**src/rtl/v_div_pkg.sv**
```systemverilog
// v_div_pkg: shared constants and state type for the SIMD integer divider.
// funct6 codes, element-width encoding and the divider FSM state enum.
package v_div_pkg;

  localparam logic [5:0] VDIVU = 6'b100000;
  localparam logic [5:0] VDIV  = 6'b100001;
  localparam logic [5:0] VREMU = 6'b100010;
  localparam logic [5:0] VREM  = 6'b100011;

  localparam logic [1:0] SEW_8   = 2'b00;
  localparam logic [1:0] SEW_16  = 2'b01;
  localparam logic [1:0] SEW_32  = 2'b10;
  localparam logic [1:0] SEW_ILL = 2'b11;

  typedef enum logic [1:0] {
    IDLE   = 2'd0,
    DIV    = 2'd1,
    FINISH = 2'd2
  } v_div_state_e;

  // Element width in bits for a sew code (illegal code maps to 8, never used).
  function automatic logic [5:0] sew_bits(input logic [1:0] s);
    case (s)
      SEW_16:  sew_bits = 6'd16;
      SEW_32:  sew_bits = 6'd32;
      default: sew_bits = 6'd8;
    endcase
  endfunction

endpackage

```
**src/rtl/v_div_lane.sv**
```systemverilog
// v_div_lane: one restoring-division lane of up to W bits with a runtime
// element width (i_w <= W). Latches magnitudes and sign/special flags on
// i_load, performs one shift-subtract step per i_step, and presents the
// sign-corrected result combinationally. Remainder output exists only when
// V_DIV_REM_EN is defined.
module v_div_lane
  import v_div_pkg::*;
#(
  parameter int W = 32
) (
  input  logic         clk,
  input  logic         nrst,
  input  logic         i_load,
  input  logic         i_step,
  input  logic         i_signed,
  input  logic [5:0]   i_w,
`ifdef V_DIV_REM_EN
  input  logic         i_rem,
`endif
  input  logic [W-1:0] i_a,
  input  logic [W-1:0] i_b,
  output logic [W-1:0] o_res
);

  localparam logic [5:0] W6 = 6'(W);

  logic [W-1:0] w_mask, w_msb, w_a, w_b, w_abs_a, w_abs_b;
  logic         w_a_neg, w_b_neg, w_dz, w_ovf;
  logic [W:0]   w_rem_sh;
  logic [W+1:0] w_diff;
  logic         w_nb;
  logic [W-1:0] w_qmag, w_quo;

  logic [W-1:0] r_quo, r_rem, r_div, r_a, r_mask;
  logic         r_qneg, r_dz, r_ovf;
`ifdef V_DIV_REM_EN
  logic         r_rneg, r_rem_sel;
  logic [W-1:0] w_remv;
`endif

  // Operand decode: element mask, signs, magnitudes and special cases.
  always_comb begin
    w_mask  = {W{1'b1}} >> (W6 - i_w);
    w_msb   = w_mask ^ (w_mask >> 1);
    w_a     = i_a & w_mask;
    w_b     = i_b & w_mask;
    w_a_neg = i_signed & (|(w_a & w_msb));
    w_b_neg = i_signed & (|(w_b & w_msb));
    w_abs_a = w_a_neg ? ((-w_a) & w_mask) : w_a;
    w_abs_b = w_b_neg ? ((-w_b) & w_mask) : w_b;
    w_dz    = (w_b == '0);
    w_ovf   = i_signed & (w_a == w_msb) & (w_b == w_mask);
  end

  // One restoring step: shift in next dividend bit, trial-subtract divisor.
  always_comb begin
    w_rem_sh = {r_rem, r_quo[W-1]};
    w_diff   = {1'b0, w_rem_sh} - {2'b00, r_div};
    w_nb     = ~w_diff[W+1];
  end

  // Lane state: load left-aligns the dividend so its MSB is always bit W-1.
  always_ff @(posedge clk or negedge nrst) begin
    if (!nrst) begin
      r_quo  <= '0;
      r_rem  <= '0;
      r_div  <= '0;
      r_a    <= '0;
      r_mask <= '0;
      r_qneg <= 1'b0;
      r_dz   <= 1'b0;
      r_ovf  <= 1'b0;
    end else if (i_load) begin
      r_quo  <= w_abs_a << (W6 - i_w);
      r_rem  <= '0;
      r_div  <= w_abs_b;
      r_a    <= w_a;
      r_mask <= w_mask;
      r_qneg <= w_a_neg ^ w_b_neg;
      r_dz   <= w_dz;
      r_ovf  <= w_ovf;
    end else if (i_step) begin
      r_rem  <= w_nb ? w_diff[W-1:0] : w_rem_sh[W-1:0];
      r_quo  <= {r_quo[W-2:0], w_nb};
    end
  end

  // Quotient fixups: divide-by-zero, signed overflow, then sign.
  always_comb begin
    w_qmag = r_quo & r_mask;
    if (r_dz)        w_quo = r_mask;
    else if (r_ovf)  w_quo = r_a;
    else if (r_qneg) w_quo = (-w_qmag) & r_mask;
    else             w_quo = w_qmag;
  end

`ifdef V_DIV_REM_EN
  // Remainder sign and operation select latched with the operands.
  always_ff @(posedge clk or negedge nrst) begin
    if (!nrst) begin
      r_rneg    <= 1'b0;
      r_rem_sel <= 1'b0;
    end else if (i_load) begin
      r_rneg    <= w_a_neg;
      r_rem_sel <= i_rem;
    end
  end

  // Remainder fixups and quotient/remainder output select.
  always_comb begin
    if (r_dz)        w_remv = r_a;
    else if (r_ovf)  w_remv = '0;
    else if (r_rneg) w_remv = (-r_rem) & r_mask;
    else             w_remv = r_rem;
    o_res = r_rem_sel ? w_remv : w_quo;
  end
`else
  assign o_res = w_quo;
`endif

endmodule

```
**src/rtl/v_div.sv**
```systemverilog
// v_div: iterative SIMD restoring divider (4x8b, 2x16b or 1x32b lanes).
// Start/ready/done handshake; one quotient bit per lane per cycle.
// Optional feature macro: V_DIV_REM_EN enables vremu/vrem; when undefined
// those codes are treated as illegal requests.
module v_div
  import v_div_pkg::*;
(
  input  logic        clk,
  input  logic        nrst,
  input  logic        is_div,
  input  logic [31:0] op_A,
  input  logic [31:0] op_B,
  input  logic [1:0]  sew,
  input  logic [5:0]  op_instr,
  output logic        ready,
  output logic        done,
  output logic [31:0] result
);

  v_div_state_e r_state, w_next;
  logic [4:0]   r_cnt;
  logic [1:0]   r_sew;
  logic         r_ill, r_done;
  logic [31:0]  r_result;

  logic         w_accept, w_ill, w_legal_op, w_signed;
  logic [5:0]   w_w, w_w1;
  logic [31:0]  w_res0, w_packed;
  logic [15:0]  w_res1, w_a1, w_b1;
  logic [7:0]   w_res2, w_res3;
`ifdef V_DIV_REM_EN
  logic         w_rem;
`endif

  // Request decode; lane operands are only meaningful on the accept cycle.
  always_comb begin
`ifdef V_DIV_REM_EN
    w_legal_op = (op_instr == VDIVU) | (op_instr == VDIV) |
                 (op_instr == VREMU) | (op_instr == VREM);
    w_signed   = (op_instr == VDIV) | (op_instr == VREM);
    w_rem      = (op_instr == VREMU) | (op_instr == VREM);
`else
    w_legal_op = (op_instr == VDIVU) | (op_instr == VDIV);
    w_signed   = (op_instr == VDIV);
`endif
    w_ill    = (sew == SEW_ILL) | ~w_legal_op;
    w_accept = (r_state == IDLE) & is_div;
    w_w      = sew_bits(sew);
    w_w1     = (sew == SEW_8) ? 6'd8 : 6'd16;
    w_a1     = (sew == SEW_8) ? {8'h00, op_A[15:8]} : op_A[31:16];
    w_b1     = (sew == SEW_8) ? {8'h00, op_B[15:8]} : op_B[31:16];
  end

  // FSM state register.
  always_ff @(posedge clk or negedge nrst) begin
    if (!nrst) r_state <= IDLE;
    else       r_state <= w_next;
  end

  // Next-state logic: illegal requests skip straight to FINISH.
  always_comb begin
    w_next = r_state;
    case (r_state)
      IDLE:    if (is_div) w_next = w_ill ? FINISH : DIV;
      DIV:     if (r_cnt == 5'd0) w_next = FINISH;
      FINISH:  w_next = IDLE;
      default: w_next = IDLE;
    endcase
  end

  // Step counter and request attributes latched on accept.
  always_ff @(posedge clk or negedge nrst) begin
    if (!nrst) begin
      r_cnt <= 5'd0;
      r_sew <= 2'b00;
      r_ill <= 1'b0;
    end else if (w_accept) begin
      r_cnt <= 5'(w_w - 6'd1);
      r_sew <= sew;
      r_ill <= w_ill;
    end else if (r_state == DIV) begin
      r_cnt <= r_cnt - 5'd1;
    end
  end

  v_div_lane #(.W(32)) u_lane0 (
    .clk(clk), .nrst(nrst), .i_load(w_accept), .i_step(r_state == DIV),
    .i_signed(w_signed), .i_w(w_w),
`ifdef V_DIV_REM_EN
    .i_rem(w_rem),
`endif
    .i_a(op_A), .i_b(op_B), .o_res(w_res0)
  );

  v_div_lane #(.W(16)) u_lane1 (
    .clk(clk), .nrst(nrst), .i_load(w_accept), .i_step(r_state == DIV),
    .i_signed(w_signed), .i_w(w_w1),
`ifdef V_DIV_REM_EN
    .i_rem(w_rem),
`endif
    .i_a(w_a1), .i_b(w_b1), .o_res(w_res1)
  );

  v_div_lane #(.W(8)) u_lane2 (
    .clk(clk), .nrst(nrst), .i_load(w_accept), .i_step(r_state == DIV),
    .i_signed(w_signed), .i_w(6'd8),
`ifdef V_DIV_REM_EN
    .i_rem(w_rem),
`endif
    .i_a(op_A[23:16]), .i_b(op_B[23:16]), .o_res(w_res2)
  );

  v_div_lane #(.W(8)) u_lane3 (
    .clk(clk), .nrst(nrst), .i_load(w_accept), .i_step(r_state == DIV),
    .i_signed(w_signed), .i_w(6'd8),
`ifdef V_DIV_REM_EN
    .i_rem(w_rem),
`endif
    .i_a(op_A[31:24]), .i_b(op_B[31:24]), .o_res(w_res3)
  );

  // Pack lane results according to the latched element width.
  always_comb begin
    case (r_sew)
      SEW_32:  w_packed = w_res0;
      SEW_16:  w_packed = {w_res1, w_res0[15:0]};
      default: w_packed = {w_res3, w_res2, w_res1[7:0], w_res0[7:0]};
    endcase
  end

  // Result register and done pulse, both updated in FINISH.
  always_ff @(posedge clk or negedge nrst) begin
    if (!nrst) begin
      r_done   <= 1'b0;
      r_result <= '0;
    end else begin
      r_done <= (r_state == FINISH);
      if (r_state == FINISH) r_result <= r_ill ? 32'h0 : w_packed;
    end
  end

  assign ready  = (r_state == IDLE);
  assign done   = r_done;
  assign result = r_result;

endmodule
```
**config.mk**
```make
export PLATFORM = asap7
export DESIGN_NAME = v_div
export DESIGN_NICKNAME = d
export VERILOG_FILES = /design/src/rtl/v_div_pkg.sv /design/src/rtl/v_div_lane.sv /design/src/rtl/v_div.sv
export SDC_FILE = /design/constraint.sdc
export NUM_CORES = 1
export LEC_CHECK = 0
export BUFFER_PORTS_ARGS = -buffer_cell BUFx2_ASAP7_75t_R
export CORE_ASPECT_RATIO = 0.8
export CORE_MARGIN = 3
export CORE_UTILIZATION = 54
export CORNER = TC
export CTS_CLUSTER_SIZE = 30
export DETAILED_ROUTE_END_ITERATION = 8
export PLACE_DENSITY = 0.76
export RECOVER_POWER = 25
export SLEW_MARGIN = 5
export SYNTH_ARGS = -nofsm -noshare
export SYNTH_HDL_FRONTEND = slang
export SYNTH_HIERARCHICAL = 1
export SYNTH_MINIMUM_KEEP_SIZE = 0
export SYNTH_SLANG_ARGS = --single-unit
```
**constraint.sdc**
```tcl
# times in ps, capacitances in fF
create_clock -name clk -period 1565 [get_ports clk]
set_input_delay 156.5 -clock clk [delete_from_list [all_inputs] [get_ports clk]]
set_output_delay 156.5 -clock clk [all_outputs]
set_load 2 [all_outputs]
```
==> flow_metrics.py <==
metrics = {
    "pwr": {
        "ir_worst_vdd_uv": 1170,
        "p_leak_nw": 453,
        "power_density_nw_per_um2": 1520,
    },
    "worst_setup_path": {
        "path_delay_family": "simple AND/OR/NAND/NOR gates",
        "reg2reg_from": "u_lane0/r_quo[31]",
        "r2r_cells": 17,
        "r2r_end": "u_lane0/r_rem[10]",
        "critPathKind": "primary input to flip-flop",
        "cp-start-kind": "primary input",
        "crit_buf_inv": 2,
        "cp.required_ps": 1652,
        "crit_arrival_ps": 1008,
        "crit_chain": "BUFx2 > XNOR2x2 > OR4x1 > OR3x1 > BUFx3 > OAI21x1 > AND2x2 > OR5x1 > OA31x2 > NAND2x1 > XNOR2x2 > AO32x1 > OA21x2 > AO221x1 > AO221x1",
        "worstPathMaxFanout": 43,
        "end_kind": "flip-flop",
        "rrSetupSlack_ps": 898,
        "slowest_delay_ps": 101,
        "slowest_stage": "OR4x1",
    },
    "min_path": {
        "hold_path_end": "u_lane1/r_div[13]",
        "min_from": "u_lane1/r_div[13]",
        "hp-class": "flip-flop to flip-flop",
        "hold_depth": 1,
    },
    "logic_synthesis": {
        "synth_comb_area_leader": "compound AO/OA/AOI/OAI gates",
        "ys.flop_type": "DFFASRHQNx1",
        "synth_compound_area_share_pct": 32.2,
        "synth-simple-area-share_pct": 25.0,
        "netlist_instances": 4242,
        "syn_area_um2": 538,
        "synth_area_per_cell_um2": 0.127,
        "ys_seq_area_share_pct": 26.4,
        "synth_xor_area_share_pct": 8.09,
        "synth_cell_types": 62,
        "ys_ff_latch": 375,
        "yosys.area_share.adder_pct": 1.52,
        "synthArstFlopShare_pct": 100,
        "yosys_warnings": 36,
    },
    "die": {
        "row_count": 103,
        "die_h_um": 34.2,
        "die_w_um": 41.3,
        "core-area_um2": 981,
        "pin_count": 109,
        "dieArea_um2": 1410,
        "start_util_pct": 54.9,
    },
    "clocking": {
        "htree_levels": 1,
        "numClockSinks": 375,
        "cts_tree": "done",
        "clock_latency_ps": 100,
        "cts_buffers": 23,
        "cts_root_buf": "BUFx8",
        "cts_setup_buffers": 0,
        "cts_buffer_depth": 3,
        "ctsHoldBuffers": 0,
        "clk_pin_slew_ps": 17,
        "ctsResizeCount": 0,
    },
    "cells_and_area": {
        "fin_util_pct": 57.2,
        "layout-drive-gt1-share_pct": 31.2,
        "diodes": 0,
        "fin_nets": 4633,
        "area_growth_pct": 4.28,
        "final_cells": 4815,
    },
    "timing": {
        "setup_violations": 0,
        "skew_ps": 11.2,
        "hold_viol": 0,
        "tns_ps": 0,
        "max_freq_mhz": 1090,
        "tightest_slew_ps": 456,
        "slew_headroom_pct": -42.4,
        "slew_viol_final": 224,
        "rsz0062_at_grt": "no",
        "fin_crit_ps": 921,
        "fin_crit_sh_pct": 58.9,
    },
    "detailed_routing": {
        "drt_iter0_drc": 1758,
        "avgViaCountPerCell": 9.58,
        "drtAntennaViolNets": 0,
        "dr_total_vias": 46100,
        "wirelength_mm": 16.7,
        "drt-pass1-iter-count": 4,
        "routedWlPerCell_um": 3.47,
        "drc_errors": 0,
    },
    "grt": {
        "grt_max_degree": 97,
        "grt_pass1_vias": 38000,
        "overflow": 0,
        "grt_pass1_wl_mm": 23.7,
        "grt_use_total_pct": 13.3,
    },
    "placed_design": {
        "io_buffer_count": 108,
        "place_inst": 4774,
        "place_hpwl_mm": 12.7,
        "finalWeightedCongestion": 0.701,
    },
    "outcome": {
        "status": "finished, violations left",
        "violations": "max-slew violations",
    },
    "run": {
        "maxCapViolCount": 0,
    },
}
## synthesized netlist by cell type, types with 68 or more instances
library cell	instances	area, um^2
OA211x2	137	16.0
AO221x1	73	10.6
AOI21x1	70	8.16
OAI21x1	95	11.1
OAI22x1	169	24.6
NAND2x1	251	22.0
OR2x2	115	10.1
AO32x1	71	8.28
AND3x1	223	19.5
AO21x1	428	37.4
BUFx2	211	15.4
AND4x1	68	6.94
NOR2x1	174	15.2
DFFASRHQNx1	375	142
XNOR2x2	232	37.2
OR3x1	171	15.0
AND2x2	294	25.7
OA21x2	281	28.7
INVx1	316	13.8
## final cells by class
type                    count  area [um^2]
repair buffers            133         10.3
inverters                 322         14.4
fillers                  5172          420
flip-flops and latches    375          142
multi-input cells        3276          359
clock buffers              33         8.60
tie cells                 410         17.9
clock inverters             8        0.744
well taps                 258         7.52
## metrics by stage
stage	cell area (um^2)	setup slack (ps)	total power [mW]	hold slack [ps]
6_report	561	644	0.853	56.4
5_1_grt	561	649	0.872	58.2
4_1_cts	561	689	0.839	56.5
3_5_place_dp	552	586	0.617	57.0
3_3_place_gp	552	599	0.614	56.7
2_1_floorplan	556	821	0.568	55.0
## registers in the layout, summed over array words and instances (netlist names), 2 cells and up
| name | cells |
|---|---|
| result | 32 |
| u_lane0/r_a | 32 |
| u_lane0/r_div | 32 |
| u_lane0/r_mask | 32 |
| u_lane0/r_quo | 32 |
| u_lane0/r_rem | 32 |
| u_lane1/r_a | 16 |
| u_lane1/r_div | 16 |
| u_lane1/r_mask | 16 |
| u_lane1/r_quo | 16 |
| u_lane1/r_rem | 16 |
| u_lane2/r_a | 8 |
| u_lane2/r_div | 8 |
| u_lane2/r_mask | 8 |
| u_lane2/r_quo | 8 |
| u_lane2/r_rem | 8 |
| u_lane3/r_a | 8 |
| u_lane3/r_div | 8 |
| u_lane3/r_mask | 8 |
| u_lane3/r_quo | 8 |
| u_lane3/r_rem | 8 |
| r_cnt | 5 |
| r_sew | 2 |
| r_state | 2 |
## power breakdown
group	switching, mW	internal [mW]	leakage [nW]	total (mW)
Clock	0.109	0.117	14.2	0.226
Sequential	0.0368	0.215	56.9	0.252
Combinational	0.205	0.170	382	0.375
## logic make-up (layout without fill, tap and decap cells)
logic type,after synthesis,count (layout)
compound gates,1488,1488
xor+xnor,271,271
fa+ha+maj,53,53
buf+inv,585,496
flops,375,375
other cells,6,410
simple gates,1464,1464
## per-layer routing
| metal | track usage [%] | share of wire, % | vias to the layer above | wire length [um] |
|---|---|---|---|---|
| M4 | 8.06 | 23 | 525 | 3770 |
| M7 | 0 | 0 | - | 0 |
| M5 | 3.06 | 3.8 | 46 | 642 |
| M6 | 0 | 0.17 | 0 | 28 |
| M2 | 31.7 | 32 | 24700 | 5290 |
| M1 | - | - | 15500 | - |
| M3 | 22.8 | 42 | 5278 | 6960 |
## worst max path at each step
stage / startpoint / endpoint / slack, ps / cells after the start
5_1_grt: sew[1] / u_lane0/r_quo[26] / 649 / 16
3_5_place_dp: sew[1] / u_lane0/r_quo[26] / 586 / 16
4_1_cts: sew[1] / u_lane0/r_quo[26] / 689 / 16
3_3_place_gp: sew[1] / u_lane0/r_quo[26] / 599 / 16
2_1_floorplan: sew[1] / u_lane0/r_div[30] / 821 / 18
6_report: sew[1] / u_lane0/r_quo[24] / 644 / 15
## layout by cell type, fill, tap and decap left out, types with 14 or more instances in the layout
cell / n
OA21x2: 281
OAI21x1: 95
AOI211x1: 22
AOI21x1: 70
DFFASRHQNx1: 375
OA22x2: 18
MAJx2: 36
OR5x1: 37
OR2x2: 115
BUFx2: 112
AO221x1: 73
TIEHIx1: 377
OAI22x1: 169
OA211x2: 137
TIELOx1: 33
AND2x2: 294
BUFx16f: 20
XNOR2x2: 232
OR3x1: 171
AO32x1: 71
NAND2x1: 252
OR4x1: 56
AOI22x1: 15
INVx1: 316
OA31x2: 23
FAx1: 17
AND3x1: 223
AND4x1: 68
AND5x1: 29
NOR2x1: 174
AO22x1: 26
NOR3x1: 14
BUFx3: 18
XOR2x2: 33
AO21x1: 428
## worst register-to-register path, stage delays in order (launching register included)
cell and delay (ps):
DFFASRHQNx1 56, BUFx3 30, AND2x2 37, FAx1 29
INVx1 21, FAx1 35, MAJx2 35, OA21x2 25
OA21x2 30, AND4x1 37, OA211x2 34, OA31x2 34
OR5x1 30, AND4x1 39, OA21x2 68, AND3x1 60
OAI21x1 10, OA211x2 45
Note: power is estimated with default switching activity, not from simulation.
